--- src/rtl/video_timing_pkg.sv ---
// video_timing_pkg
//   Shared constants for the video timing generator: the coordinate width and
//   the standard 1280x720@60 and 640x480@60 timing sets, plus a small window
//   decode helper used for the sync pulses.
package video_timing_pkg;

  localparam int unsigned COORD_W = 16;

  typedef struct packed {
    int unsigned h_active;
    int unsigned h_fp;
    int unsigned h_sync;
    int unsigned h_bp;
    int unsigned v_active;
    int unsigned v_fp;
    int unsigned v_sync;
    int unsigned v_bp;
  } timing_t;

  // 1280x720@60, 74.25 MHz pixel clock, 1650 x 750 total
  localparam timing_t TIMING_720P60 = '{
    h_active: 1280, h_fp: 110, h_sync: 40, h_bp: 220,
    v_active: 720,  v_fp: 5,   v_sync: 5,  v_bp: 20
  };

  // 640x480@60, 25.175 MHz pixel clock, 800 x 525 total
  localparam timing_t TIMING_480P60 = '{
    h_active: 640, h_fp: 16, h_sync: 96, h_bp: 48,
    v_active: 480, v_fp: 10, v_sync: 2,  v_bp: 33
  };

  // True when lo <= v < hi
  function automatic logic in_window(input logic [COORD_W-1:0] v,
                                     input logic [COORD_W-1:0] lo,
                                     input logic [COORD_W-1:0] hi);
    return (v >= lo) && (v < hi);
  endfunction

endpackage

--- src/rtl/video_axis_counter.sv ---
// video_axis_counter
//   Wrapping counter 0..TOTAL-1 for one raster axis.
//   Ports:
//     clk     - clock
//     rst_n   - asynchronous active-low reset (count -> 0)
//     adv     - advance the count on this edge
//     cnt     - registered count
//     cnt_nxt - value cnt takes on the next edge (lets the parent register
//               decodes that line up with the new count)
//     tc      - terminal count, cnt == TOTAL-1
module video_axis_counter
  import video_timing_pkg::*;
#(
  parameter int unsigned TOTAL = 1650
) (
  input  logic               clk,
  input  logic               rst_n,
  input  logic               adv,
  output logic [COORD_W-1:0] cnt,
  output logic [COORD_W-1:0] cnt_nxt,
  output logic               tc
);

  localparam logic [COORD_W-1:0] LAST = COORD_W'(TOTAL - 1);

  assign tc = (cnt == LAST);

  always_comb begin
    cnt_nxt = cnt;
    if (adv) begin
      cnt_nxt = tc ? '0 : cnt + COORD_W'(1);
    end
  end

  always_ff @(posedge clk or negedge rst_n) begin
    if (!rst_n) begin
      cnt <= '0;
    end else begin
      cnt <= cnt_nxt;
    end
  end

endmodule

--- src/rtl/video_timing_gen.sv ---
// video_timing_gen
//   Raster timing generator: column/line counters with registered sync,
//   data-enable and start-of-line/frame strobes, all aligned to the counters.
//   Ports:
//     i_clk          - pixel-domain clock
//     i_rst_n        - asynchronous active-low reset
//     i_pix_en       - pixel advance enable; all outputs hold while low
//     o_x, o_y       - current column / line
//     o_h_sync       - horizontal sync (asserted level = SYNC_POL)
//     o_v_sync       - vertical sync (asserted level = SYNC_POL)
//     o_de           - visible-area data enable
//     o_line_start   - high while o_x == 0
//     o_frame_start  - high while (o_x, o_y) == (0, 0)
//     o_frame_count  - frames started since reset, wraps mod 2^16
module video_timing_gen
  import video_timing_pkg::*;
#(
  parameter int unsigned H_ACTIVE = TIMING_720P60.h_active,
  parameter int unsigned H_FP     = TIMING_720P60.h_fp,
  parameter int unsigned H_SYNC   = TIMING_720P60.h_sync,
  parameter int unsigned H_BP     = TIMING_720P60.h_bp,
  parameter int unsigned V_ACTIVE = TIMING_720P60.v_active,
  parameter int unsigned V_FP     = TIMING_720P60.v_fp,
  parameter int unsigned V_SYNC   = TIMING_720P60.v_sync,
  parameter int unsigned V_BP     = TIMING_720P60.v_bp,
  parameter logic        SYNC_POL = 1'b1
) (
  input  logic               i_clk,
  input  logic               i_rst_n,
  input  logic               i_pix_en,
  output logic [COORD_W-1:0] o_x,
  output logic [COORD_W-1:0] o_y,
  output logic               o_h_sync,
  output logic               o_v_sync,
  output logic               o_de,
  output logic               o_line_start,
  output logic               o_frame_start,
  output logic [COORD_W-1:0] o_frame_count
);

  localparam int unsigned H_TOTAL = H_ACTIVE + H_FP + H_SYNC + H_BP;
  localparam int unsigned V_TOTAL = V_ACTIVE + V_FP + V_SYNC + V_BP;

  localparam logic [COORD_W-1:0] H_ACT_W = COORD_W'(H_ACTIVE);
  localparam logic [COORD_W-1:0] HS_LO   = COORD_W'(H_ACTIVE + H_FP);
  localparam logic [COORD_W-1:0] HS_HI   = COORD_W'(H_ACTIVE + H_FP + H_SYNC);
  localparam logic [COORD_W-1:0] V_ACT_W = COORD_W'(V_ACTIVE);
  localparam logic [COORD_W-1:0] VS_LO   = COORD_W'(V_ACTIVE + V_FP);
  localparam logic [COORD_W-1:0] VS_HI   = COORD_W'(V_ACTIVE + V_FP + V_SYNC);

  // After reset the outputs sit in an idle state (o_de and strobes low).
  // The first enabled edge only enters (0,0) without moving the counters;
  // real advancing starts from the second enabled edge.
  logic               started;
  logic               h_adv;
  logic               v_adv;
  logic               h_tc;
  logic               v_tc;
  logic [COORD_W-1:0] x_nxt;
  logic [COORD_W-1:0] y_nxt;

  assign h_adv = i_pix_en & started;
  assign v_adv = h_adv & h_tc;

  video_axis_counter #(
    .TOTAL (H_TOTAL)
  ) u_h_cnt (
    .clk     (i_clk),
    .rst_n   (i_rst_n),
    .adv     (h_adv),
    .cnt     (o_x),
    .cnt_nxt (x_nxt),
    .tc      (h_tc)
  );

  video_axis_counter #(
    .TOTAL (V_TOTAL)
  ) u_v_cnt (
    .clk     (i_clk),
    .rst_n   (i_rst_n),
    .adv     (v_adv),
    .cnt     (o_y),
    .cnt_nxt (y_nxt),
    .tc      (v_tc)
  );

  // Decodes are taken from the next coordinates so the registered strobes
  // land in the same cycle as the counters they describe.
  always_ff @(posedge i_clk or negedge i_rst_n) begin
    if (!i_rst_n) begin
      started       <= 1'b0;
      o_de          <= 1'b0;
      o_h_sync      <= ~SYNC_POL;
      o_v_sync      <= ~SYNC_POL;
      o_line_start  <= 1'b0;
      o_frame_start <= 1'b0;
      o_frame_count <= '0;
    end else if (i_pix_en) begin
      started       <= 1'b1;
      o_de          <= (x_nxt < H_ACT_W) && (y_nxt < V_ACT_W);
      o_h_sync      <= in_window(x_nxt, HS_LO, HS_HI) ? SYNC_POL : ~SYNC_POL;
      o_v_sync      <= in_window(y_nxt, VS_LO, VS_HI) ? SYNC_POL : ~SYNC_POL;
      o_line_start  <= (x_nxt == '0);
      o_frame_start <= (x_nxt == '0) && (y_nxt == '0);
      // Only a real wrap into (0,0) counts; the initial entry does not.
      if (v_adv && v_tc) begin
        o_frame_count <= o_frame_count + COORD_W'(1);
      end
    end
  end

endmodule

--- config.mk ---
export PLATFORM = ihp-sg13g2
export DESIGN_NAME = video_timing_gen
export DESIGN_NICKNAME = d
export VERILOG_FILES = /design/src/rtl/video_timing_pkg.sv /design/src/rtl/video_axis_counter.sv /design/src/rtl/video_timing_gen.sv
export SDC_FILE = /design/constraint.sdc
export NUM_CORES = 1
export LEC_CHECK = 0
export ABC_AREA = 1
export ABC_CLOCK_PERIOD_IN_PS = 3830
export BUFFER_PORTS_ARGS = -buffer_cell sg13g2_buf_2
export CELL_PAD_IN_SITES_DETAIL_PLACEMENT = 1
export CELL_PAD_IN_SITES_GLOBAL_PLACEMENT = 2
export CORE_UTILIZATION = 38
export CTS_CLUSTER_DIAMETER = 50
export DETAILED_ROUTE_END_ITERATION = 6
export GPL_TIMING_DRIVEN = 0
export PLACE_DENSITY = 0.91
export SETUP_SLACK_MARGIN = 0.5
export SYNTH_ARGS = -nofsm -noshare
export SYNTH_HDL_FRONTEND = slang
export SYNTH_SLANG_ARGS = --single-unit
--- constraint.sdc ---
create_clock -name i_clk -period 3.83 [get_ports i_clk]
set_clock_uncertainty 0.15 [all_clocks]
set_input_delay 0.383 -clock i_clk [delete_from_list [all_inputs] [get_ports i_clk]]
set_output_delay 0.383 -clock i_clk [all_outputs]
set_load 0.01 [all_outputs]
==> impl_metrics.json, run 1 <==
{
  "status": "complete, no violations",
  "switchingPower_uw": 270,
  "die_h_um": 151,
  "slew_headroom_pct": 87.5,
  "cts_hold_buf": 0,
  "dr.pass1.iters": 4,
  "synth.area.mux_share_pct": 0,
  "syn_area_per_cell_um2": 14.9,
  "timing_hold_violations_final": 0,
  "power_density_nw_per_um2": 213,
  "grt_max_degree": 9,
  "worstSetupEndpointType": "flop",
  "ys_ff_latch": 54,
  "crit_required_ps": 3810,
  "vdd_ir_drop_max_v": 0.00180,
  "synth_top_area_share_pct": 51.9,
  "clkPwrFrac_pct": 17.2,
  "synth_comb_area_leader": "simple AND/OR/NAND/NOR gates",
  "vias": 2387,
  "p_int_uw": 966,
  "synth_common_cells": "61 x nand2_1, 56 x inv_1, 54 x dfrbpq_1",
  "reg.largest.list": "o_frame_count x16, u_h_cnt.cnt x16, u_v_cnt.cnt x16",
  "postCtsSetupRepairBufs": 0,
  "first_global_vias": 2723,
  "initial_core_util_pct": 39.0,
  "htree_num_levels": 3,
  "yosys.area_share.xor_xnor_pct": 5.99,
  "synth_cells": 342,
  "synth_compound_area_share_pct": 2.78,
  "combPwrFrac_pct": 14.6,
  "synth.distinct_cells": 25,
  "ys_warn_count": 1,
  "synth-seq-area-share_pct": 51.9,
  "layout-drive-gt1-share_pct": 18.7,
  "worstSetupStartpointType": "flop",
  "setup_viol": 0,
  "synth_flop_cell": "dfrbpq_1",
  "setup_tns_ps": 0,
  "drt_wl_total_um": 10900,
  "critPathMaxFanout": 5,
  "antenna_left": 0,
  "wire_per_inst_um": 26.1,
  "yosys.area.top_type": "dfrbpq_1",
  "clk_latency_ps": 240,
  "die_area_um2": 22700,
  "cp.arrival_ps": 2610,
  "ys_top_cells_by_area": "dfrbpq_1 52%, nand2_1 8.7%, inv_1 6.0%, nor2_1 5.7%, xnor2_1 4.3%",
  "p_leak_uw": 0.439,
  "fanout_violations": 0,
  "grt_use_total_pct": 6.97,
  "yosysMostFrequentCell": "nand2_1",
  "fmax_mhz": 380,
  "diodes": 0,
  "fp.dieW_um": 151,
  "ios": 56,
  "cts_sinks": 54,
  "nets": 421,
  "portBuffers": 55,
  "grt_pass1_wl_um": 17700,
  "fin_crit_ps": 2630,
  "cts_tree": "done",
  "worst_pin_slew_ps": 313,
  "syn_nets": 345,
  "postCtsResizedCells": 0,
  "hpwl_um": 8910,
  "seqPwrFrac_pct": 68.3,
  "n_tap_cell": 0,
  "num-fill-cells": 927,
  "synth-simple-area-share_pct": 33.3,
  "core_area_um2": 13100,
  "root_buffer": "buf_4",
  "maxCapViolations": 0,
  "viasPerCell": 5.71,
  "drc": 0,
  "netlist_area_um2": 5090,
  "cts.reportedPaths.clkPinSlew_ps": 60,
  "gp_congestion": 0.465,
  "cts_made_buffers": 9,
  "min_period_over_period_pct": 68.7,
  "row_count": 30,
  "antenna_found_initial": 0,
  "grt-ovfl-total": 0,
  "rsz0062_at_grt": "no",
  "switching_share_pct": 21.9,
  "cts.path.max_buffers": 2,
  "crit_type": "reg2reg",
  "slew_violations": 0,
  "drt_iter0_markers": 126,
  "hold_path_class": "reg2reg",
  "area_growth_pct": 14.0,
  "fin_hold_ws_ps": 131
}
-- metal layers --
metal   track usage [%]  wire [um]
Metal2             17.6       6020
Metal4            0.122         94
Metal3             10.9       4800
Metal5                0          0
-- layout make-up --
class | instances | area [um2] | area share, %
multi-input cells | 232 | 2140 | 36.9
repair buffers | 65 | 572 | 9.84
clock buffers | 9 | 131 | 2.25
flip-flops and latches | 54 | 2650 | 45.6
clock inverters | 2 | 10.9 | 0.188
inverters | 56 | 305 | 5.25
-- worst paths after layout --
check	from	to	slack, ps	cells past startpoint
max	u_h_cnt.cnt[1]	o_de	1200	14
min	o_frame_count[15]	o_frame_count[15]	130	1
max reg2reg	u_h_cnt.cnt[1]	o_de	1200	14
min reg2reg	o_frame_count[15]	o_frame_count[15]	130	1
max in group asynchronous	i_rst_n	o_frame_count[12]	2610	4
min in group asynchronous	i_rst_n	u_v_cnt.cnt[0]	330	2
-- per-stage QoR --
stage / cells / area (um2) / util, % / power, uW / setup WS [ps]
final: 418 / 5810 / 44.4 / 1240 / 1200
after global routing: 418 / 5810 / 44.4 / 1300 / 843
after CTS: 418 / 5810 / 44.4 / 1250 / 1190
after detailed placement: 407 / 5660 / 43.4 / 1040 / 973
after global placement: 397 / 5590 / 42.8 / 1030 / 1110
after floorplan: 342 / 5090 / - / 954 / 1610
-- kinds of logic (layout without fill, tap and decap cells) --
logic type,after synthesis,count (layout)
AO/OA/AOI/OAI,14,14
XOR/XNOR,21,21
buffers and inverters,56,132
flip-flops,54,54
AND/OR/NAND/NOR,197,197
-- worst max-delay path, cell delays in order, from the launching register on --
cell,delay (ps)
dfrbpq_1,240
inv_1,110
nor3_1,200
nand4_1,230
nor3_1,310
nand4_1,340
nor3_1,220
nand3_1,140
nand2_1,80
nand2_1,60
nor2_1,130
nand2_1,110
nor3_2,100
nand2_1,60
nand2_1,30
-- placed cells by master (no fill, tap or decap), drive strengths merged --
master and n:
buf 74, nand2 65, inv 58, dfrbpq 54
nor2 45, nand3 24, nor3 24, xnor2 15
nand4 14, o21ai 7, nand2b 6, xor2 6
nor2b 6, nand3b 5, a21oi 5, and2 4
nor4 2, or2 1, a221oi 1, a21o 1
and3 1
-- power by group through the flow --
stage                     Clock, uW  Combinational [uW]  Sequential, uW
after CTS                       221                 184             843
after detailed placement          0                 183             855
after global routing            243                 209             849
after global placement            0                 175             855
after floorplan                   0                98.2             856
final                           213                 180             845
Note: power is estimated with default switching activity, not from simulation.
==> run 2, diff against run 1 <==
--- a/config.mk
+++ b/config.mk
@@ -5,16 +5,16 @@
 export SDC_FILE = /design/constraint.sdc
 export NUM_CORES = 1
 export LEC_CHECK = 0
-export ABC_AREA = 1
-export ABC_CLOCK_PERIOD_IN_PS = 3830
+export ABC_AREA = 0
+export ABC_CLOCK_PERIOD_IN_PS = 2400
 export BUFFER_PORTS_ARGS = -buffer_cell sg13g2_buf_2
 export CELL_PAD_IN_SITES_DETAIL_PLACEMENT = 1
 export CELL_PAD_IN_SITES_GLOBAL_PLACEMENT = 2
-export CORE_UTILIZATION = 38
+export CORE_UTILIZATION = 34
 export CTS_CLUSTER_DIAMETER = 50
 export DETAILED_ROUTE_END_ITERATION = 6
 export GPL_TIMING_DRIVEN = 0
-export PLACE_DENSITY = 0.91
+export PLACE_DENSITY = 0.82
 export SETUP_SLACK_MARGIN = 0.5
 export SYNTH_ARGS = -nofsm -noshare
 export SYNTH_HDL_FRONTEND = slang
==> constraint.sdc (replaced) <==
create_clock -name i_clk -period 2.4 [get_ports i_clk]
set_clock_uncertainty 0.15 [all_clocks]
set_input_delay 0.24 -clock i_clk [delete_from_list [all_inputs] [get_ports i_clk]]
set_output_delay 0.24 -clock i_clk [all_outputs]
set_load 0.01 [all_outputs]
==> run 2 against run 1 <==
  * Sequential cell count unchanged
  * Die area is 15% higher
  * Via count is 15% higher
  * Clock power up 62%
  * Register-to-register slack lost 690 ps
  * Wire length increased by 17%
  * Power increased by 67%
  * Critical path depth is 3 lower
  * Utilization shrank 1.4 points
  * First-iteration DRC count grew 16%
==> impl_metrics.json, run 2 <==
{
  "synth_top_area_share_pct": 48.4,
  "r2r_setup_slack_ps": 510,
  "worst_pin_slew_ps": 327,
  "synth_common_cells": "54 x dfrbpq_1, 28 x xnor2_1, 25 x nand2_1",
  "final_cell_mix": "66 x buf_2, 45 x dfrbpq_1, 43 x buf_1",
  "antenna_found_initial": 0,
  "die_h_um": 162,
  "area_growth_pct": 24.0,
  "first_global_vias": 2812,
  "htree_num_levels": 3,
  "hold_path_depth": 1,
  "hold_start": "o_frame_count[15]",
  "r2r_cells": 11,
  "wirelength_metal2_um": 7090,
  "cp.arrival_ps": 1840,
  "layout-drive-gt1-share_pct": 27.4,
  "vdd_ir_drop_max_v": 0.00347,
  "yosys.area_share.xor_xnor_pct": 11.1,
  "netlist_area_um2": 5470,
  "yosys.area.top_type": "dfrbpq_1",
  "crit_required_ps": 2360,
  "fanout_violations": 0,
  "n_tap_cell": 0,
  "cts_made_buffers": 9,
  "synth-simple-area-share_pct": 28.5,
  "min_period_over_period_pct": 78.6,
  "worstSetupEndpointType": "flop",
  "synth.area.mux_share_pct": 1.33,
  "crit_type": "reg2reg",
  "status": "complete, no violations",
  "dr_wl_metal3_um": 5460,
  "highest_layer": "Metal4",
  "hold_path_class": "reg2reg",
  "ys_warn_count": 1,
  "viasPerCell": 6.24,
  "ios": 56,
  "power_uw": 2070,
  "power_density_nw_per_um2": 305,
  "vias": 2754,
  "slew_violations": 0,
  "final_common_cell": "buf_2",
  "core_area_um2": 15700,
  "slew_headroom_pct": 86.9,
  "dr.pass1.iters": 4,
  "cts.path.max_buffers": 2,
  "pre_cts_ws_ps": 25.7,
  "min_to": "o_frame_count[15]",
  "reg2reg_from": "u_h_cnt.cnt[9]",
  "num-fill-cells": 1106,
  "yosysMostFrequentCell": "dfrbpq_1",
  "synth_flop_cell": "dfrbpq_1",
  "p_leak_uw": 0.551,
  "maxCapViolations": 0,
  "r2r_end": "o_v_sync",
  "drt_iter0_markers": 146,
  "antenna_left": 0,
  "grt_max_degree": 9,
  "fin_crit_ps": 1890,
  "cts_hold_buf": 0,
  "synth_cells": 320,
  "fp.dieW_um": 162,
  "synth_comb_area_leader": "simple AND/OR/NAND/NOR gates",
  "clk_latency_ps": 240,
  "cts.reportedPaths.clkPinSlew_ps": 60,
  "synth.distinct_cells": 33,
  "syn_nets": 323,
  "row_count": 33,
  "initial_core_util_pct": 34.7,
  "drc": 0,
  "diodes": 0,
  "setup_tns_ps": 0,
  "synth_compound_area_share_pct": 6.90,
  "portBuffers": 55,
  "setup_viol": 0,
  "cts_sinks": 54,
  "metal4_length_um": 246,
  "ys_top_cells_by_area": "dfrbpq_1 48%, xnor2_1 7.4%, xor2_1 3.7%, nand4_1 3.4%, nand2_1 3.3%",
  "post-route-worst-setup-slack_ps": 513,
  "grt_pass1_wl_um": 19700,
  "die_area_um2": 26200,
  "reg.largest.list": "o_frame_count x16, u_h_cnt.cnt x16, u_v_cnt.cnt x16",
  "syn_area_per_cell_um2": 17.1,
  "drt_wl_total_um": 12800,
  "hpwl_um": 9560,
  "rsz0062_at_grt": "yes",
  "gp_congestion": 0.476,
  "timing_hold_violations_final": 0,
  "cts_tree": "done",
  "synth-seq-area-share_pct": 48.4,
  "worstSetupStartpointType": "flop",
  "grt-ovfl-total": 0,
  "ys_ff_latch": 54,
  "critPathMaxFanout": 8,
  "wire_per_inst_um": 29.0,
  "nets": 444,
  "root_buffer": "buf_4",
  "fmax_mhz": 530,
  "grt_use_total_pct": 6.58
}
-- run 2: cell types whose count changed in the layout (fill, tap and decap cells not counted), sizes merged, moves of 7 or more --
cell   previous run  this run
nor2             45        24
buf              74       132
xnor2            15        28
nor3             24        13
inv              58        16
o21ai             7        17
or4               0         7
nand3            24        17
nand2            65        25
and3              1        10
xor2              6        14
nor4              2        14
-- run 2: kinds of logic (layout without fill, tap and decap cells) --
family,after synthesis,in the layout
mux,4,4
compound gates,37,37
simple gates,156,156
xor+xnor,42,42
buf+inv,27,148
flops,54,54
-- run 2: power breakdown --
| group | total, uW | internal, uW | switching [uW] |
|---|---|---|---|
| clock | 344 | 141 | 203 |
| combinational | 397 | 208 | 189 |
| sequential | 1330 | 1280 | 50.6 |
| total | 2070 | 1630 | 442 |
-- run 2: area by class of cell --
cell class	instances	area [um2]	share of cell area (%)
buffer	13	151	2.22
clock buffer	9	131	1.93
clock inverter	2	10.9	0.160
inverter	14	76.2	1.12
multi-input combinational	239	2700	39.8
sequential	54	2660	39.2
timing repair buffer	110	1050	15.5
-- run 2: what timing repair did --
action	4_1_cts	5_1_grt
pin swaps	16	23
setup buffers	16	16
resized for setup	26	29
endpoints found under the hold margin	0	0
setup endpoints to repair	14	11
-- run 2: how the worst max path moves through the flow --
stage,startpoint,to,slack [ps],cells past startpoint
after CTS,u_h_cnt.cnt[9],o_v_sync,470,11
after global routing,u_h_cnt.cnt[14],o_v_sync,410,10
after floorplan,u_h_cnt.cnt[15],o_v_sync,600,8
after detailed placement,u_h_cnt.cnt[6],o_v_sync,30,10
after global placement,u_h_cnt.cnt[13],o_v_sync,160,8
final,u_h_cnt.cnt[9],o_v_sync,510,11
-- run 2: through the flow --
step	area [um2]	utilization, %	std cells	hold slack, ps
floorplan	5470	-	320	131
global route	6790	43.1	441	148
global placement	5970	37.9	375	118
detailed placement	6140	39.0	398	125
CTS	6530	41.4	425	140
finish	6790	43.1	441	131
-- run 2: metal layers --
| layer | vias up | global-route usage, % |
|---|---|---|
| Metal5 | - | 0 |
| Metal4 | 0 | 0 |
| Metal3 | 45 | 9.91 |
| Metal2 | 1289 | 17.3 |
| Metal1 | 1420 | - |
-- run 2: critical path, cell delays in order, from the launching register on --
cell and delay (ps):
dfrbpq_1 190, buf_4 120, nand2_2 50, or4_2 230, buf_4 90, buf_4 90
nor3_2 160, buf_2 130, nand2_2 100, a21oi_2 90, nand4_1 210, o21ai_1 130
==> run 3, diff against run 2 <==
--- a/config.mk
+++ b/config.mk
@@ -5,12 +5,12 @@
 export SDC_FILE = /design/constraint.sdc
 export NUM_CORES = 1
 export LEC_CHECK = 0
-export ABC_AREA = 0
-export ABC_CLOCK_PERIOD_IN_PS = 2400
+export ABC_AREA = 1
+export ABC_CLOCK_PERIOD_IN_PS = 1600
 export BUFFER_PORTS_ARGS = -buffer_cell sg13g2_buf_2
 export CELL_PAD_IN_SITES_DETAIL_PLACEMENT = 1
 export CELL_PAD_IN_SITES_GLOBAL_PLACEMENT = 2
-export CORE_UTILIZATION = 34
+export CORE_UTILIZATION = 32
 export CTS_CLUSTER_DIAMETER = 50
 export DETAILED_ROUTE_END_ITERATION = 6
 export GPL_TIMING_DRIVEN = 0
==> constraint.sdc (replaced) <==
create_clock -name i_clk -period 1.6 [get_ports i_clk]
set_clock_uncertainty 0.15 [all_clocks]
set_input_delay 0.16 -clock i_clk [delete_from_list [all_inputs] [get_ports i_clk]]
set_output_delay 0.16 -clock i_clk [all_outputs]
set_load 0.01 [all_outputs]
==> run 3 against run 2 <==
  * The run now ends with negative setup slack unresolved
  * Critical path depth up 5
  * Sequential power up 53%
  * Register-to-register slack worse by 1200 ps
  * Sequential share of layout area down 1.5 points
  * First-iteration DRC count up 1.4%
  * Final area up 4.4%
  * Largest cell class is now sequential cells
  * Largest power group unchanged
  * Highest routed layer unchanged
==> impl_metrics.json, run 3 (same netlist as run 1, synthesis figures left out) <==
{
  "power_uw": 3160,
  "slew_headroom_pct": 90.3,
  "diodes": 0,
  "worstSetupEndpointType": "flop",
  "antenna_found_initial": 0,
  "dr.pass1.iters": 4,
  "viasPerCell": 5.30,
  "reg.largest.list": "o_frame_count x16, u_h_cnt.cnt x16, u_v_cnt.cnt x16",
  "drt_iter0_markers": 148,
  "wire_per_inst_um": 23.9,
  "fp.dieW_um": 161,
  "initial_core_util_pct": 32.5,
  "p_leak_uw": 0.513,
  "fin_area_um2": 7080,
  "die_area_um2": 26000,
  "ios": 56,
  "area_growth_pct": 39.0,
  "grt_max_degree": 9,
  "wirelength_metal2_um": 7490,
  "portBuffers": 55,
  "grt-ovfl-total": 0,
  "cts_made_buffers": 9,
  "crit_required_ps": 1570,
  "hpwl_um": 8600,
  "drt_wl_total_um": 12800,
  "antenna_left": 0,
  "layout-drive-gt1-share_pct": 34.3,
  "hold_start": "i_pix_en",
  "worst_pin_slew_ps": 243,
  "htree_num_levels": 3,
  "rsz0062_at_grt": "yes",
  "power_density_nw_per_um2": 446,
  "drc": 0,
  "post-route-worst-setup-slack_ps": -651,
  "grt_use_total_pct": 6.46,
  "final_cell_mix": "97 x buf_1, 81 x buf_2, 46 x inv_1",
  "cts.reportedPaths.clkPinSlew_ps": 60,
  "vias": 2846,
  "core_area_um2": 15700,
  "die_h_um": 161,
  "crit_type": "reg2reg",
  "nets": 536,
  "maxCapViolations": 0,
  "violations": "negative setup slack",
  "status": "finished, violations left",
  "worstSetupStartpointType": "flop",
  "clk_latency_ps": 240,
  "timing_hold_violations_final": 0,
  "fanout_violations": 0,
  "fin_crit_ps": 2250,
  "metal4_length_um": 94,
  "hold_path_class": "in2reg",
  "crit_start": "started",
  "row_count": 33,
  "fmax_mhz": 444,
  "dp_cells": 408,
  "vdd_ir_drop_max_v": 0.0102,
  "dpl_cell_area_um2": 5780,
  "n_tap_cell": 0,
  "dr_wl_metal3_um": 5250,
  "grt_pass1_wl_um": 19200,
  "reg2reg_from": "started",
  "fin_hold_ws_ps": 49.3,
  "cts.path.max_buffers": 2,
  "gp_congestion": 0.471,
  "critPathMaxFanout": 3,
  "slew_violations": 0,
  "cts_tree": "done",
  "final_common_cell": "buf_1",
  "cp.arrival_ps": 2220,
  "cts_sinks": 54,
  "root_buffer": "buf_4",
  "min_period_over_period_pct": 141,
  "first_global_vias": 2950,
  "setup_viol": 34,
  "fin_cells": 537
}
[run 3: cell count changes in the layout (fill, tap and decap cells not counted), sizes merged, moves of 12 or more]
| cell | before | now |
|---|---|---|
| inv | 16 | 58 |
| nor4 | 14 | 2 |
| nand2 | 25 | 65 |
| xnor2 | 28 | 15 |
| nor2 | 24 | 45 |
| buf | 132 | 193 |
[run 3: timing repair]
item | in CTS | in global routing
resized for setup | 37 | 45
hold endpoints to repair | 0 | 0
pin swaps | 29 | 32
setup endpoints to repair | 51 | 51
hold buffers | 0 | 0
setup buffers | 73 | 41
[run 3: layout make-up]
type / instances / area (um2)
flip-flops and latches: 54 / 2670
multi-input cells: 232 / 2360
fillers: 1168 / 8610
clock buffers: 13 / 160
clock inverters: 2 / 10.9
inverters: 56 / 330
repair buffers: 180 / 1550
[run 3: where the power goes]
part,internal [uW],switching (uW)
clock network,240,317
logic,239,333
registers,1950,84.8
[run 3: layer usage]
metal	vias up	track usage [%]	share of wire, %
Metal3	22	9.63	41
Metal2	1298	17.0	58
Metal4	0	0.0874	0.73
Metal1	1526	-	-
Metal5	-	0	0
[run 3: metrics by stage]
| step | setup TNS, ps | utilization, % | setup WS (ps) |
|---|---|---|---|
| 4_1_cts | -5570 | 42.1 | -511 |
| 2_1_floorplan | -3690 | - | -415 |
| 5_1_grt | -16010 | 45.1 | -832 |
| 3_3_place_gp | -12960 | 36.3 | -915 |
| 6_report | -10450 | 45.1 | -651 |
| 3_5_place_dp | -14790 | 36.8 | -970 |
[run 3: worst max-delay path, cell delays in order (launching register included)]
cell and delay [ps]:
dfrbpq_2 200, nand3_1 150, nor3_2 200, nand4_1 170
buf_2 130, nor3_2 90, nand4_1 150, buf_2 120
nor2_2 70, nand3_1 140, buf_2 120, xnor2_1 110
a21oi_2 80, nand2_2 50, nor2_2 100, nand2_1 70
nand2_1 30
[run 3: path summary, 6_finish.rpt]
kind                                      to  slack (ps)  depth (start not counted)
setup / recovery                        o_de        -650                         16
hold / removal                  o_line_start          50                          4
setup reg to reg                        o_de        -650                         16
hold reg to reg            o_frame_count[15]         130                          1
max in group asynchronous  o_frame_count[14]         680                          4
min in group asynchronous     u_h_cnt.cnt[8]         300                          3
